[config.mk]
export PLATFORM = ihp-sg13g2
export DESIGN_NAME = pipe_sched
export DESIGN_NICKNAME = d
export VERILOG_FILES = /design/src/rtl/pipe_sched.sv
export SDC_FILE = /design/constraint.sdc
export NUM_CORES = 1
export LEC_CHECK = 0
export BUFFER_PORTS_ARGS = -buffer_cell sg13g2_buf_4
export CAP_MARGIN = 25
export CORE_MARGIN = 22
export CORE_UTILIZATION = 45
export CTS_BUF_LIST = sg13g2_buf_8
export DETAILED_ROUTE_END_ITERATION = 8
export PLACE_DENSITY = 0.68
export REMOVE_ABC_BUFFERS = 1
export SLEW_MARGIN = 30
export SYNTH_ARGS = -nofsm -noshare
export SYNTH_HDL_FRONTEND = slang
export SYNTH_SLANG_ARGS = --single-unit
[constraint.sdc]
create_clock -name clk -period 3 [get_ports clk]
set_clock_uncertainty 0.05 [all_clocks]
set_input_delay 0 -clock clk [delete_from_list [all_inputs] [get_ports clk]]
set_output_delay 0 -clock clk [all_outputs]
set_load 0.005 [all_outputs]
[src/rtl/pipe_sched.sv]
// In-order pipeline hazard scheduler: combinational stall/bubble/freeze from EX/MEM/WB write tracking, 0-cycle decision.
// mem_busy freezes every slot and the counter; WB_BYPASS_EN drops the WB slot from the hazard compare.
module pipe_sched (
  input  logic        clk,
  input  logic        rst,
  input  logic        dec_valid,
  input  logic [2:0]  dec_rs,
  input  logic [2:0]  dec_rt,
  input  logic        dec_rs_used,
  input  logic        dec_rt_used,
  input  logic        dec_wr,
  input  logic [2:0]  dec_wr_reg,
  input  logic        mem_busy,
  input  logic        flush,
  output logic        stall_id,
  output logic        bubble_ex,
  output logic        freeze,
  output logic [7:0]  pend_vec,
  output logic [15:0] stall_cnt
);

  typedef struct packed {
    logic       vld;
    logic [2:0] rgn;
  } slot_t;

  slot_t       ex_slot, mem_slot, wb_slot;
  logic [7:0]  ex_oh, mem_oh, wb_oh;
  logic        rs_hit, rt_hit, hit, issue;
  logic [15:0] cnt_nxt;

  // Invalid slots never contribute, whatever their reg field holds.
  always_comb begin
    ex_oh  = ex_slot.vld  ? (8'd1 << ex_slot.rgn)  : 8'd0;
    mem_oh = mem_slot.vld ? (8'd1 << mem_slot.rgn) : 8'd0;
    wb_oh  = wb_slot.vld  ? (8'd1 << wb_slot.rgn)  : 8'd0;
  end

`ifdef WB_BYPASS_EN
  // Register file writes before it is read, so WB never blocks decode.
  assign pend_vec = ex_oh | mem_oh;
  logic unused_wb;
  assign unused_wb = ^wb_oh;
`else
  assign pend_vec = ex_oh | mem_oh | wb_oh;
`endif

  assign rs_hit = dec_rs_used & pend_vec[dec_rs];
  assign rt_hit = dec_rt_used & pend_vec[dec_rt];
  assign hit    = dec_valid & ~flush & (rs_hit | rt_hit);
  assign issue  = dec_valid & ~hit & ~flush;

  assign freeze    = mem_busy;
  assign stall_id  = mem_busy | hit;
  assign bubble_ex = ~mem_busy & (hit | flush | ~dec_valid);

  assign cnt_nxt = (hit && !mem_busy && stall_cnt != 16'hFFFF) ? stall_cnt + 16'd1 : stall_cnt;

  always_ff @(posedge clk) begin
    if (rst) begin
      ex_slot   <= '0;
      mem_slot  <= '0;
      wb_slot   <= '0;
      stall_cnt <= 16'd0;
    end else begin
      if (!mem_busy) begin
        wb_slot  <= mem_slot;
        mem_slot <= ex_slot;
        ex_slot  <= issue ? slot_t'{vld: dec_wr, rgn: dec_wr_reg} : '0;
      end
      stall_cnt <= cnt_nxt;
    end
  end

endmodule

[ihp-sg13g2_excerpts/config.mk]
# From ihp-sg13g2/config.mk (excerpt)
# A value set with ?= is a default, which the design's own settings replace.
export DONT_USE_CELLS += \
sg13g2_lgcp_1 \
sg13g2_sighold \
sg13g2_slgcp_1 \
sg13g2_dfrbp_2
export CORE_MARGIN ?= 17.5
export PLACE_DENSITY ?= 0.65
export MIN_ROUTING_LAYER    ?= Metal2
export MAX_ROUTING_LAYER    ?= Metal5
[ihp-sg13g2_excerpts/tech.lef]
# From ihp-sg13g2/lef/sg13g2_tech.lef (excerpt)
LAYER Metal1
  TYPE ROUTING ;
  DIRECTION HORIZONTAL ;
  PITCH 0.42 ;
  WIDTH 0.16 ;
END Metal1
LAYER Metal2
  TYPE ROUTING ;
  DIRECTION VERTICAL ;
  PITCH 0.48 ;
  WIDTH 0.20 ;
END Metal2
LAYER Metal3
  TYPE ROUTING ;
  DIRECTION HORIZONTAL ;
  PITCH 0.42 ;
  WIDTH 0.20 ;
END Metal3
LAYER Metal4
  TYPE ROUTING ;
  DIRECTION VERTICAL ;
  PITCH 0.48 ;
  WIDTH 0.20 ;
END Metal4
LAYER Metal5
  TYPE ROUTING ;
  DIRECTION HORIZONTAL ;
  PITCH 0.42 ;
  WIDTH 0.20 ;
END Metal5
# From ihp-sg13g2/lef/sg13g2_stdcell.lef (excerpt)
SITE CoreSite
  CLASS CORE ;
  SIZE 0.48 BY 3.78 ;
END CoreSite
[ihp-sg13g2_excerpts/setRC.tcl]
# From ihp-sg13g2/setRC.tcl (excerpt)
# kohm/um and pF/um, for estimates until the routed wires are extracted.
set_layer_rc -layer Metal2 -resistance 2.53519E-03 -capacitance 1.69121E-04
set_layer_rc -layer Metal3 -resistance 1.54329E-03 -capacitance 1.82832E-04
set_layer_rc -layer Metal4 -resistance 6.31424E-04 -capacitance 1.66454E-04
set_layer_rc -layer Metal5 -resistance 6.84051E-04 -capacitance 8.57431E-05
set_wire_rc -signal -resistance 2.07259E-03 -capacitance 1.73072E-04
set_wire_rc -clock -resistance 2.48603E-03 -capacitance 1.44812E-04
[ihp-sg13g2_excerpts/cells.lib]
/* Excerpt of the cell library that the flow read, with its values unchanged. It holds, for a
   selection of cell families, the type with the most instances after synthesis (run 1). It also
   covers part of the worst setup path after synthesis (run 1). Some of that path's arcs have their
   delay table, with only the index points near the path's slews and loads. Where several tables fit
   an arc's edges, the slowest sets its delay; tables that set no delay on this path are left out.
   Everything else is left out. */
/* ihp-sg13g2/lib/sg13g2_stdcell_typ_1p20V_25C.lib */
library (sg13g2_stdcell_typ_1p20V_25C) {
  delay_model : table_lookup;
  capacitive_load_unit (1,pf);
  leakage_power_unit : "1pW";
  time_unit : "1ns";
  voltage_unit : "1V";
  nom_temperature : 25;
  nom_voltage : 1.2;
  operating_conditions (sg13g2_stdcell_typ_1p20V_25C) {
    process : 1;
    temperature : 25;
    voltage : 1.2;
  }
  lu_table_template (TIMING_DELAY_7x7ds1) {
    variable_1 : input_net_transition;
    variable_2 : total_output_net_capacitance;
  }
  cell (sg13g2_a21oi_1) {
    area : 9.072;
    cell_leakage_power : 114.477;
    pin (Y) {
      direction : "output";
      function : "!((A1*A2)+B1)";
    }
    pin (A1) {
      direction : "input";
      capacitance : 0.00301392;
    }
    pin (A2) {
      direction : "input";
      capacitance : 0.00304949;
    }
    pin (B1) {
      direction : "input";
      capacitance : 0.00287829;
    }
  }
  cell (sg13g2_a22oi_1) {
    area : 10.8486;
    pin (Y) {
      direction : "output";
      function : "!((A1*A2)+(B1*B2))";
      timing () {
        related_pin : "A2";
        timing_sense : negative_unate;
        timing_type : combinational;
        when : "(A1 * B1)";
        cell_fall (TIMING_DELAY_7x7ds1) {
          index_1 ("0.0186, 0.0966");
          index_2 ("0.001, 0.0234");
          values ( \
            "0.0483823, 0.143352", \
            "0.0785711, 0.180684" \
          );
        }
      }
    }
    pin (A1) {
      direction : "input";
      capacitance : 0.00310361;
    }
    pin (A2) {
      direction : "input";
      capacitance : 0.00309569;
    }
    pin (B1) {
      direction : "input";
      capacitance : 0.00303787;
    }
    pin (B2) {
      direction : "input";
      capacitance : 0.00301539;
    }
  }
  cell (sg13g2_and2_1) {
    area : 9.072;
    pin (X) {
      direction : "output";
      function : "(A*B)";
      timing () {
        related_pin : "B";
        timing_sense : positive_unate;
        timing_type : combinational;
        cell_fall (TIMING_DELAY_7x7ds1) {
          index_1 ("0.0186, 0.0966, 0.174");
          index_2 ("0.001, 0.0234");
          values ( \
            "0.0614448, 0.117965", \
            "0.0973659, 0.155017", \
            "0.120862, 0.179861" \
          );
        }
      }
    }
    pin (A) {
      direction : "input";
      capacitance : 0.00254256;
    }
    pin (B) {
      direction : "input";
      capacitance : 0.00253612;
    }
  }
  cell (sg13g2_buf_16) {
    area : 45.36;
    pin (X) {
      direction : "output";
      function : "A";
      timing () {
        related_pin : "A";
        timing_sense : positive_unate;
        timing_type : combinational;
        cell_fall (TIMING_DELAY_7x7ds1) {
          index_1 ("0.0186, 0.0966");
          index_2 ("0.001, 0.3744, 0.624");
          values ( \
            "0.0631229, 0.12956, 0.165312", \
            "0.100157, 0.167888, 0.203552" \
          );
        }
      }
    }
    pin (A) {
      direction : "input";
      capacitance : 0.0170499;
    }
  }
  cell (sg13g2_dfrbpq_1) {
    area : 48.9888;
    cell_leakage_power : 510.516;
    pin (Q) {
      direction : "output";
      function : "IQ";
    }
    pin (CLK) {
      direction : "input";
      capacitance : 0.00276968;
    }
    pin (D) {
      direction : "input";
      capacitance : 0.00141962;
    }
    pin (RESET_B) {
      direction : "input";
      capacitance : 0.00508666;
    }
    ff (IQ,IQN) {
      clear : "RESET_B'";
      clocked_on : "CLK";
      next_state : "D";
    }
  }
  cell (sg13g2_mux2_1) {
    area : 18.144;
    pin (X) {
      direction : "output";
      function : "(!S*A0)+(S*A1)";
      timing () {
        related_pin : "S";
        timing_sense : negative_unate;
        timing_type : combinational;
        when : "(A0 * !A1)";
        cell_fall (TIMING_DELAY_7x7ds1) {
          index_1 ("0.0966, 0.174, 0.3294");
          index_2 ("0.001, 0.0234, 0.039");
          values ( \
            "0.171992, 0.237997, 0.274246", \
            "0.193266, 0.259153, 0.295551", \
            "0.223782, 0.289763, 0.326061" \
          );
        }
      }
    }
    pin (A0) {
      direction : "input";
      capacitance : 0.00278055;
    }
    pin (A1) {
      direction : "input";
      capacitance : 0.00288461;
    }
    pin (S) {
      direction : "input";
      capacitance : 0.00505031;
    }
  }
  cell (sg13g2_nand2_1) {
    area : 7.2576;
    cell_leakage_power : 81.2456;
    pin (Y) {
      direction : "output";
      function : "!(A*B)";
      timing () {
        related_pin : "A";
        timing_sense : negative_unate;
        timing_type : combinational;
        cell_rise (TIMING_DELAY_7x7ds1) {
          index_1 ("0.0186, 0.0966");
          index_2 ("0.001, 0.0234");
          values ( \
            "0.022718, 0.0868603", \
            "0.0437056, 0.129513" \
          );
        }
      }
    }
    pin (A) {
      direction : "input";
      capacitance : 0.00288593;
    }
    pin (B) {
      direction : "input";
      capacitance : 0.00297812;
    }
  }
  cell (sg13g2_nor2b_1) {
    area : 9.072;
    pin (Y) {
      direction : "output";
      function : "!(A+!B_N)";
      timing () {
        related_pin : "B_N";
        timing_sense : positive_unate;
        timing_type : combinational;
        cell_rise (TIMING_DELAY_7x7ds1) {
          index_1 ("0.0186, 0.0966, 0.174");
          index_2 ("0.001, 0.0234");
          values ( \
            "0.0718906, 0.203199", \
            "0.105429, 0.236985", \
            "0.126989, 0.258726" \
          );
        }
      }
    }
    pin (A) {
      direction : "input";
      capacitance : 0.00292348;
    }
    pin (B_N) {
      direction : "input";
      capacitance : 0.00226593;
    }
  }
}
Cells and area after synthesis (run 1), for the excerpt's cell types --
Cells by type:
- dfrbpq_1 | count 28, area 1371.7 um^2
- nand2_1 | count 27, area 196.0 um^2
- a21oi_1 | count 19, area 172.4 um^2
- nor2b_1 | count 17, area 154.2 um^2
- mux2_1 | count 10, area 181.4 um^2
- a22oi_1 | count 9, area 97.6 um^2
- and2_1 | count 6, area 54.4 um^2
- buf_16 | count 1, area 45.4 um^2
- other types (26) | count 115, area 1233.8 um^2
- all cells | count 232, area 3506.9 um^2

Cell delays on the worst setup path before layout (run 1) --
No wires, ideal clock.
Launch: kind register to register, clock arrival at the launching flip-flop 0.0000 ns
Arcs:
- dfrbpq_1 | timing arc CLK -> Q, edge in and out rise -> rise, input transition 0.0000 ns, output load 0.0230 pF, arc delay 0.2113 ns
- nor2b_1 | timing arc B_N -> Y, edge in and out rise -> rise, input transition 0.1016 ns, output load 0.0062 pF, arc delay 0.1372 ns
- nand3_1 | timing arc C -> Y, edge in and out rise -> fall, input transition 0.0789 ns, output load 0.0056 pF, arc delay 0.1055 ns
- nand2_1 | timing arc A -> Y, edge in and out fall -> rise, input transition 0.0834 ns, output load 0.0078 pF, arc delay 0.0652 ns
- mux4_1 | timing arc A2 -> X, edge in and out rise -> rise, input transition 0.0537 ns, output load 0.0032 pF, arc delay 0.1655 ns
- a22oi_1 | timing arc A2 -> Y, edge in and out rise -> fall, input transition 0.0359 ns, output load 0.0055 pF, arc delay 0.0744 ns
- and2_1 | timing arc B -> X, edge in and out fall -> fall, input transition 0.0593 ns, output load 0.0084 pF, arc delay 0.0991 ns
- buf_8 | timing arc A -> X, edge in and out fall -> fall, input transition 0.0377 ns, output load 0.0367 pF, arc delay 0.0848 ns
- buf_16 | timing arc A -> X, edge in and out fall -> fall, input transition 0.0298 ns, output load 0.0371 pF, arc delay 0.0749 ns
- nor4_2 | timing arc B -> Y, edge in and out fall -> rise, input transition 0.0233 ns, output load 0.0051 pF, arc delay 0.1325 ns
- mux2_1 | timing arc S -> X, edge in and out rise -> fall, input transition 0.1145 ns, output load 0.0014 pF, arc delay 0.1782 ns
End of the path: data arrival time 1.3286 ns, data required time 2.8283 ns, path slack 1.4997 ns

==> run summary, run 1 <==
Growth of design area from synthesis to finish: 25.87%. TritonCTS built the clock tree. The worst-case clock buffer depth is 2, and the summed instance area of the synthesized netlist is 0.003507 mm². The tools report the total global-route track usage as 5.444%.

Data arrives at the worst endpoint at 1920 ps. The final global-route overflow total was 0. Entering global routing, the biggest net connects 9 pins.

The count of boundary I/O pins is 44. Clock tree synthesis inserted a total of 5 buffers. The tools report the number of max-cap violations as 0. The most used flip-flop cell after synthesis is sg13g2_dfrbpq_1. Data on the critical path is required at its endpoint by 2950 ps.

Post-CTS repair changed the size of 0 cells. For this block, the initial DRC count from the detailed router was 73. For this run, the detailed router's first-pass iteration total came to 4. For this run, the top clock speed supported by timing is 0.5097 GHz.

The width of the die came out at 132.3 µm. After floorplanning, the core was sized to cover 0.007637 mm². For the area of the multi-input gates, the log shows 0.001889 mm².

Routability-driven placement finished with a final weighted congestion of 0.4976. The most frequent cell after synthesis was sg13g2_dfrbpq_1. The worst setup path is of the reg2reg kind. After the last flow step, the layout net total stands at 331. The tools report the initial antenna violation count as 0.

The power per standard cell area was 175.6 mW/mm²; the setup TNS was 0 ps. At the end of the flow the core is filled with cells to 57.80%. Ranked by total cell area, the synthesized netlist is headed by sg13g2_dfrbpq_1 (39%), sg13g2_nand2_1 (5.6%), sg13g2_mux2_1 (5.2%).

The run gives 0 as the number of diodes. Across the placement rows, the number of tap cells is 0. The residual DRC count was 0; the sequential area share after synthesis was 39.11%. For this block, wires on Metal2 add up to 4203 µm. The critical path goes through nor2b_1 > nand3_1 > nand2_1 > mux4_1 > a22oi_1 > and2_1 > buf_1 > buf_1 > or4_1 > a221oi_1. The peak supply drop is 0.001186 V.

In the routed layout, each cell is associated on average with a via count of 5.647. In this run, synthesis produced a sequential element count of 28. The netlist uses 34 different library cells.

Of all nets on the critical path, the largest fanout is 8. Along the worst hold path, the cell count comes to 3. The tools report the via count of the first global-routing pass as 1757.

By instance count, the cell type seen most on the critical path is sg13g2_buf_1. The run gives 0 as the final count of pins violating max slew. The average detailed-routed wire length per instance was 22.15 µm; the slew of the pin with the lowest slew margin was 255.2 ps. The biggest area contributor in the post-synthesis netlist is sg13g2_dfrbpq_1. Setup repair after global routing left no endpoint under its margin. Counting I/O delays and the setup requirement, the final critical path takes 1962 ps. The maximum level of the CTS H-tree was 2.

Sorting the synthesized cells by how often they occur yields sg13g2_dfrbpq_1 (28), sg13g2_nand2_1 (27), sg13g2_a21oi_1 (19). The slowest stage of the critical path belongs to the cell sg13g2_dfrbpq_1. The cell area after placement was 0.004248 mm²; the number of max-fanout violations in the final report was 0.

After routing the design area is 0.004414 mm². Worst hold-check path type: in2reg. The largest stage delay on the critical path was 250 ps; the fraction of post-synthesis cell area in the top cell type by area was 39.11%. The tools report the sort of element at the start of the critical path as a register.

In this run the clock root is driven by a sg13g2_buf_8. The die is 132.3 µm tall. In this run the static leakage power is 223.0 nW. Number of fillers in the final layout: 443. The run gives 89.82% as the remaining max-slew budget at the tightest pin. The run finished with clean final reports.

The depth of the most critical reg-to-reg path is 10, and the fraction of final layout cells sized beyond drive strength 1 is 19.55%. STA classifies the critical path endpoint as a register. The average footprint of a synthesized cell is 15.12 µm².

Once the floorplan was initialized, standard cells occupied 45.93% of the core. Clock latency on the worst-skew pair: 150 ps. The detail route stage leaves a number of antenna-violating nets equal to 0.

The die covers 0.01750 mm². Area of all sequential standard cells: 0.001372 mm². For the total of warnings raised by yosys, the log shows 1. Row generation in the floorplan step produced 23 rows. Clock tree synthesis found a total of 28 sinks.

The cell family contributing the most delay on the critical path is simple AND/OR/NAND/NOR gates. The sum of Metal3 wire segment lengths after detailed routing is 2624 µm, and the number of buffer and inverter stages on the critical path is 2. The first global-routing pass estimated 10860 µm of wire.

Buffers placed on the I/O ports in this run total 43. Detailed routing placed a total of 83 µm of wire on Metal4. The count of final hold-check violations was 0; the synthesized instance count was 232.

The detailed placer's ending HPWL came out at 5687 µm. For this block, the via count after detailed routing is 1762. The final critical path takes up 65.40% of the cycle.

The number of setup violations in the final report is 0. The number of gates on the worst path with buffers counted came out at 10. Summed over all layers, the routed wires come to 6911 µm. After clock tree synthesis, the clock-pin slew on the worst setup and hold paths is 30 ps.
==> state kept, by name (all words and copies together) (netlist names) <==
register	cells
stall_cnt	16
ex_slot	4
mem_slot	4
wb_slot	4
==> worst paths after layout <==
kind,from,to,slack [ps]
hold reg to reg,stall_cnt[15],stall_cnt[15],280
hold / removal,dec_wr_reg[2],ex_slot[2],1
setup reg to reg,mem_slot[1],stall_cnt[14],1040
setup / recovery,mem_slot[1],stall_cnt[14],1040
==> cells by family after synthesis <==
kind of cell | synth area share, %
other cells | 0.2070
buf+inv | 6.829
flops | 39.11
simple gates | 34.25
compound gates | 10.75
xor+xnor | 0.4139
mux | 8.433
==> layout by cell type, fill, tap and decap left out, drive strengths merged, types with 3 or more instances in the layout <==
cell and instances:
nand2b 11, dfrbpq 28, mux4 3, or4 3, a21oi 19, o21ai 3
nor3 6, a21o 4, nor2b 21, mux2 10, a22oi 9, and2 7
tiehi 28, buf 61, dlygate4sd3 3, nor2 17, nand2 28, nand4 8
nor4 6, inv 12, nand3 17
==> tightest hold or removal path, stage by stage <==
cell,delay [ps]
sg13g2_buf_4,60
sg13g2_nand3_1,40
sg13g2_a21oi_1,60
==> cell type report <==
type / count / area share (%)
Sequential cell: 28 / 31.07
Inverter: 12 / 1.480
Timing Repair Buffer: 59 / 17.39
Tie cell: 28 / 4.603
Multi-Input combinational cell: 180 / 42.79
Clock buffer: 5 / 2.672
==> power breakdown <==
group          internal (mW)  switching, mW
clock network          0.123         0.0884
registers              0.508        0.00200
logic                 0.0281         0.0253
total                  0.659          0.116
==> timing repair <==
item / CTS / global route
setup endpoints to repair: 0 / 0
setup buffers: 0 / 0
hold buffers: 3 / 0
hold endpoints to repair: 3 / 0
==> per-layer routing <==
layer / up-vias / global-route usage [%] / share of wire (%)
Metal5: - / 0 / 0
Metal4: 0 / 0 / 1.2
Metal2: 774 / 15.29 / 61
Metal3: 16 / 7.485 / 38
Metal1: 972 / - / -
==> per-stage QoR <==
stage          hold slack [ps]  std cells  setup WS (ps)  total power [mW]
2_1_floorplan           -50.00        248           1400            0.5354
3_3_place_gp             91.19        304           1074            0.5647
3_5_place_dp             93.29        304           1059            0.5652
4_1_cts                  1.075        312           1035            0.7811
5_1_grt                  31.47        312          882.8            0.7954
6_report                0.9926        312           1038            0.7750
Power figures use the tool's default switching activity.
==> inputs of run 2 (changes only) <==
==> constraint.sdc (replaced) <==
create_clock -name clk -period 1.9 [get_ports clk]
set_clock_uncertainty 0.05 [all_clocks]
set_input_delay 0 -clock clk [delete_from_list [all_inputs] [get_ports clk]]
set_output_delay 0 -clock clk [all_outputs]
set_load 0.005 [all_outputs]
==> run 2 against run 1 <==
Net effect: non-clock buffer count rose by 6; clock power grew 54%; die area unchanged; utilization grew 1.0 points; wire length is 1.5% lower; critical path type is now reg2out; critical endpoint is now stall_id.
==> run summary, run 2 (synthesis gave the netlist of run 1 again) <==
For the initial antenna violation count, the log shows 0. The tools report the total power draw as 1.219 mW. stall_cnt holds more flip-flops than any other register. The top cell types in the final layout, fill and taps aside, are sg13g2_buf_4 (43), sg13g2_tiehi (28), sg13g2_dfrbpq_1 (27). The internal power summed over all cells is 1.044 mW. Registers take 0.001374 mm². The first routing iteration left 121 violations. STA classifies the critical path startpoint as a register. The final count of pins violating max slew was 0. The area enclosed by the die boundary came out at 0.01750 mm².

The total overflow left after global routing is 0. The worst register-to-register path begins at mem_slot[1]. Global routing used 0% of the available Metal4 tracks.

The overall die height works out to 132.3 µm. Setup repair after global routing left no endpoint under its margin. Entering global routing, the biggest net connects 9 pins. Combinational logic burns 7.1% of the power.

The final routed wirelength across all metal layers came out at 6810 µm. Cell depth of the worst hold path: 3. The first detailed-routing pass ran for 4 iterations.

The number of buffers created by CTS is 5, and the maximum level of the CTS H-tree is 2. The placed instances occupy a cell area of 0.004287 mm². Wire length of the first global-routing pass: 11030 µm.

The flow ran to the end, and the final reports show no timing, DRC or antenna violations. Global routing consumed, over all layers together, 5.537% of the routing resources. In the routed design, unresolved DRC markers number 0. The count of final hold-check violations was 0; the port buffer count was 43. TritonCTS built the clock tree.

The average detailed-routed wire length per instance works out to 21.42 µm. Data on the critical path arrives at its endpoint at 1680 ps. Of the total power, the share spent switching nets is 14.37%.

Clock tree synthesis found a total of 28 sinks. The congestion estimate from routability-driven global placement came to 0.4950. The library cell used most frequently in the layout, excluding fill and tap cells, is sg13g2_buf_4.

The remaining max-slew budget at the tightest pin came out at 92.49%. The tools report the buffer type at the clock tree root as sg13g2_buf_8. Data on the critical path is required at its endpoint by 1850 ps.

The detail route stage leaves a number of antenna-violating nets equal to 0. The endpoint identified for the worst register-to-register timing path is stall_cnt[15]. At the end of the flow, the number of nets in the layout was 337. Global routing consumed, on the Metal2 layer, 15.18% of the routing resources.

The growth of design area from synthesis to finish is 28.09%. The number of cells on the worst reg-to-reg path is 10. The analysis attributes to net switching a power of 0.1752 mW. Max-cap violations in this run came to 0.

The share of total power dissipated in the clock network is 26.8%. The final hold slack is 50.24 ps, and the tapcell count is 0. The detailed router placed 1734 vias in this run. The via count of the first global-routing pass is 1812.

The detailed placer's ending HPWL was 5578 µm; the number of setup violations in the final report was 0. At the later pin of the worst-skew pair, clock insertion delay measures 140 ps. In this run the worst path has a maximum fanout of 8.

The finished cells cover 0.004492 mm². The number of fillers in the final layout was 434. The start point of the worst hold path is rst. For the global routing Metal3 resource utilization, the log shows 7.890%. The slew of the pin with the lowest slew margin was 188.3 ps.

Endpoint of the worst hold path: stall_cnt[4]. The min-delay analysis places its worst path in the category in2reg. From left edge to right edge, the die measures 132.3 µm. The floorplan has 23 rows.

After clock tree synthesis, the clock-pin slew on the worst setup and hold paths is 30 ps. The power per standard cell area works out to 271.3 mW/mm². After detailed routing, the number of vias per cell comes to 5.453. The post-route clock period utilization was 91.29%. Timing would allow up to 0.5765 GHz. The flip-flop count of the largest register, all copies and words added was 16. 44 I/O pins were placed. Summed over all failing endpoints, the final setup total negative slack is 0 ps. In the final layout, the multi-input gates occupy 0.001894 mm². The critical path is of the reg2out type.

Setup slack on the worst reg-to-reg path comes out at 170 ps. The logs give 2 for the worst-case clock buffer depth and 219.6 nW for the static leakage. The run gives 0 as the number of max-fanout violations in the final report. The timing startpoint of the critical path was ex_slot[0]. The core area came out at 0.007637 mm². Across the VDD grid, the largest voltage drop is 0.002233 V.

The layer flagged by global routing as most heavily used is Metal2. The fraction of final layout cells sized beyond drive strength 1 came out at 20.75%. The worst setup path is captured at a primary output.

The number of diodes was 0. The worst path in the final design needs a cycle of 1734 ps, including I/O delays and setup. The logs give 66.1% for the register share of total power and 45.93% for the initial standard-cell utilization of the core.
==> run 2: cell types whose count changed in the layout (fill, tap and decap cells not counted), sizes merged <==
cell         delta
dlygate4sd3     +1
buf             +5
==> run 2: final cells by class <==
| class | count | share of cell area [%] |
|---|---|---|
| tie cells | 28 | 4.523 |
| flip-flops and latches | 28 | 30.57 |
| multi-input cells | 180 | 42.16 |
| clock buffers | 5 | 2.625 |
| repair buffers | 65 | 18.66 |
| inverters | 12 | 1.454 |
==> run 2: worst max path at each step <==
stage                    endpoint  slack (ps)
floorplan            stall_cnt[8]         300
global placement    stall_cnt[15]         140
detailed placement  stall_cnt[15]         140
CTS                      stall_id          70
global route             stall_id          20
finish                   stall_id         170
==> run 2: timing repair <==
item | in CTS | in global routing
setup buffers | 0 | 2
resized for setup | 0 | 3
endpoints found under the hold margin | 4 | 0
hold buffers | 4 | 0
endpoints found under the setup margin | 0 | 5
==> run 2: power groups by stage <==
stage,sequential [mW],clock (mW),combinational (mW)
final,0.805,0.327,0.0867
after global routing,0.805,0.357,0.0953
after CTS,0.805,0.337,0.0861
after detailed placement,0.813,0,0.0808
after global placement,0.813,0,0.0804
after floorplan,0.812,0,0.0335
==> run 2: per-layer routing <==
| metal | wire length, µm | vias to the layer above |
|---|---|---|
| Metal1 | - | 984 |
| Metal3 | 2582 | 22 |
| Metal2 | 4110 | 728 |
| Metal4 | 117 | 0 |
| Metal5 | 0 | - |
==> run 2: metrics by stage <==
step	util [%]	worst slack [ps]	std cells
6_report	58.83	165.5	318
3_3_place_gp	56.14	138.6	307
4_1_cts	58.54	73.30	316
2_1_floorplan	-	300.2	248
3_5_place_dp	56.14	141.6	307
5_1_grt	58.83	16.83	318
==> run 2: worst max-delay path, stage by stage, from the launching register on <==
cell	delay, ps
sg13g2_dfrbpq_1	230
sg13g2_nor2b_1	110
sg13g2_a22oi_1	130
sg13g2_nand2_1	110
sg13g2_mux4_1	210
sg13g2_a22oi_1	110
sg13g2_and2_2	170
sg13g2_buf_8	90
sg13g2_buf_1	120
sg13g2_inv_1	70
sg13g2_a21o_1	110
sg13g2_buf_4	70
==> inputs of run 3 (changes only) <==
--- a/config.mk
+++ b/config.mk
@@ -7,6 +7,7 @@
 export LEC_CHECK = 0
 export BUFFER_PORTS_ARGS = -buffer_cell sg13g2_buf_4
 export CAP_MARGIN = 25
+export CORE_ASPECT_RATIO = 0.8
 export CORE_MARGIN = 22
 export CORE_UTILIZATION = 45
 export CTS_BUF_LIST = sg13g2_buf_8
==> run 3 against run 2 <==
Net effect: sequential power hardly changed; cell count decreased by 0.63%; die area increased by 0.28%; highest routed layer unchanged; non-clock buffer count fell by 2; power is 0.90% higher; utilization increased by 1.4 points; maximum frequency is 0.98% lower; wire length is 3.8% higher; first-iteration DRC count down 40%; hold slack got worse by 47 ps; combinational power grew 0.8%; clock-buffer cell count unchanged.
==> run summary, run 3 (synthesis gave the netlist of run 1 again) <==
The logs give 0 for the initial antenna violation count and 1793 for the total number of vias. The logs give 0.5709 GHz for the achievable frequency and 0.003028 V for the peak supply drop. The register share of total power came out at 65.5%. The category of the worst setup path capture point is a register.

Max-cap violations in this run came to 0. The violation count after the first detailed-route iteration came out at 72. The first detailed-routing pass took 4 iterations. In this run, the combinational gates consume 7.1% of the power. The final weighted congestion in routability-driven placement was 0.4873; the tapcell count was 0. The final count of pins violating max slew was 0; the switching share of power was 15.19%. STA classifies the critical path startpoint as a register.

TritonCTS built the clock tree. For the pin with the worst max-slew slack, the measured transition is 263.8 ps. The min-delay analysis places its worst path in the category in2reg. The width of the die was 142.7 µm; the count of final hold-check violations was 0. The tools report the number of placement rows as 20. After layout, the worst path uses 92.19% of the clock period. The tools report the via count of the first global-routing pass as 1869. The internal power summed over all cells came out at 1.043 mW. Clock slew seen by the registers of the worst setup and hold paths: 30 ps. The final standard cell count with taps included and fillers excluded was 316; the via density per instance was 5.674. Relative to the synthesized area, the layout overhead comes to 27.78%.

Average detailed-routed wire length per instance: 22.37 µm. The register with the most flip-flops in the final layout is stall_cnt. No sink is reached through more buffers than the 2 on the longest clock path. Setup repair after global routing left no endpoint under its margin. The critical path arrival came out at 1710 ps. The number of max-fanout violations in the final report is 0. In the final timing run, aggregate negative setup slack is 0 ps.

Once placement completed, the tool counted placed cells totaling 307. The cell sitting at the root of the clock tree is a sg13g2_buf_8. The tools report the remaining max-slew budget at the tightest pin as 89.48%. The region available for standard cell placement spans 0.007439 mm².

The leading cell type in the layout, fill and taps excluded was sg13g2_buf_4. The clock drives 28 sinks. The port buffer count came out at 43.

The final routed wirelength across all metal layers is 7069 µm. The run gives 44 as the count of boundary I/O pins. The logs give 0 for the number of post-CTS setup repair buffers and 5841 µm for the detailed placer's ending HPWL. The area enclosed by the die boundary is 0.01755 mm². The overall die height came out at 123.0 µm. The number of diodes came out at 0. The count of nets left with antenna violations once routing finished came out at 0. In this run the power density over the cells is 274.4 mW/mm². The library cells used most frequently in the layout, excluding fill and tap cells, are sg13g2_buf_4 (43), sg13g2_dfrbpq_1 (28), sg13g2_tiehi (28). The tools report the total global-route track usage as 5.773%.

The critical path is of the reg2reg type. Setup violations remaining at the end of the flow were counted as 0. Entering global routing, the biggest net connects 9 pins. TritonCTS created 5 clock buffers. Along the worst path, the maximum fanout reaches 8. The fraction of final layout cells sized beyond drive strength 1 came out at 20.25%. The clock period could shrink to 1752 ps. The wire length of the first global-routing pass is 11530 µm. The tools report the final global-route overflow total as 0.

The initial standard-cell utilization of the core was 47.15%. The net count reported at finish came out at 335. The analysis attributes to net switching a power of 0.1868 mW. The flow ran to the end, and the final reports show no timing, DRC or antenna violations. For the clock latency on the worst-skew pair, the log shows 150 ps. Of the total power, the clock network draws 27.4%. After detailed routing, the number of remaining DRC violations is 0. Static leakage: 206.2 nW. The required time of the critical path was 1860 ps; the maximum level of the CTS H-tree was 2.

The register with the most flip-flops in the layout has 16 of them.
## run 3: changes by cell type in the layout (fill, tap and decap cells not counted), sizes merged
cell	before	now
buf	66	64
## run 3: area by class of cell
type | instances | area [µm²]
Multi-Input combinational cell | 180 | 1900
Tie cell | 28 | 203.2
Sequential cell | 28 | 1372
Timing Repair Buffer | 63 | 823.7
Fill cell | 420 | 2957
Clock buffer | 5 | 117.9
Inverter | 12 | 65.32
## run 3: per-layer routing
| metal | wire length, µm | global-route usage (%) | vias to the layer above |
|---|---|---|---|
| Metal4 | 92 | 0 | 0 |
| Metal5 | 0 | 0 | - |
| Metal1 | - | - | 979 |
| Metal3 | 3249 | 9.456 | 23 |
| Metal2 | 3726 | 14.10 | 791 |
## run 3: critical path, stage by stage, from the launching register on
cell and delay [ps]:
sg13g2_dfrbpq_1 250, sg13g2_nor2b_2 180, sg13g2_a22oi_1 110, sg13g2_nand2_1 100
sg13g2_mux4_1 180, sg13g2_a22oi_1 80, sg13g2_and2_1 160, sg13g2_buf_2 150
sg13g2_or4_1 220, sg13g2_a221oi_1 140
## run 3: what timing repair did
item / in CTS / in global routing
resized for setup: 0 / 1
endpoints found under the hold margin: 4 / 0
endpoints found under the setup margin: 0 / 1
hold buffers: 4 / 0
## run 3: worst paths after layout
path	cells after the start	to	slack (ps)	from
max	9	stall_cnt[14]	150	mem_slot[3]
min	3	wb_slot[3]	3	mem_busy
max reg2reg	9	stall_cnt[14]	150	mem_slot[3]
min reg2reg	2	stall_cnt[15]	270	stall_cnt[15]
## run 3: power groups by stage
stage | registers (mW) | clock network [mW] | logic (mW)
2_1_floorplan | 0.812 | 0 | 0.0335
3_3_place_gp | 0.813 | 0 | 0.0810
3_5_place_dp | 0.813 | 0 | 0.0813
4_1_cts | 0.805 | 0.348 | 0.0867
5_1_grt | 0.805 | 0.363 | 0.0962
6_report | 0.805 | 0.337 | 0.0874
## run 3: metrics by stage
stage	util (%)	setup WS [ps]	area (µm²)	hold WS (ps)	power, mW
floorplan	-	300.2	3529	-50.00	0.8454
global placement	57.63	147.2	4287	105.9	0.8938
detailed placement	57.63	146.2	4287	108.8	0.8942
CTS	60.10	132.3	4471	2.108	1.239
global route	60.24	20.36	4482	13.29	1.264
finish	60.24	148.4	4482	2.975	1.230
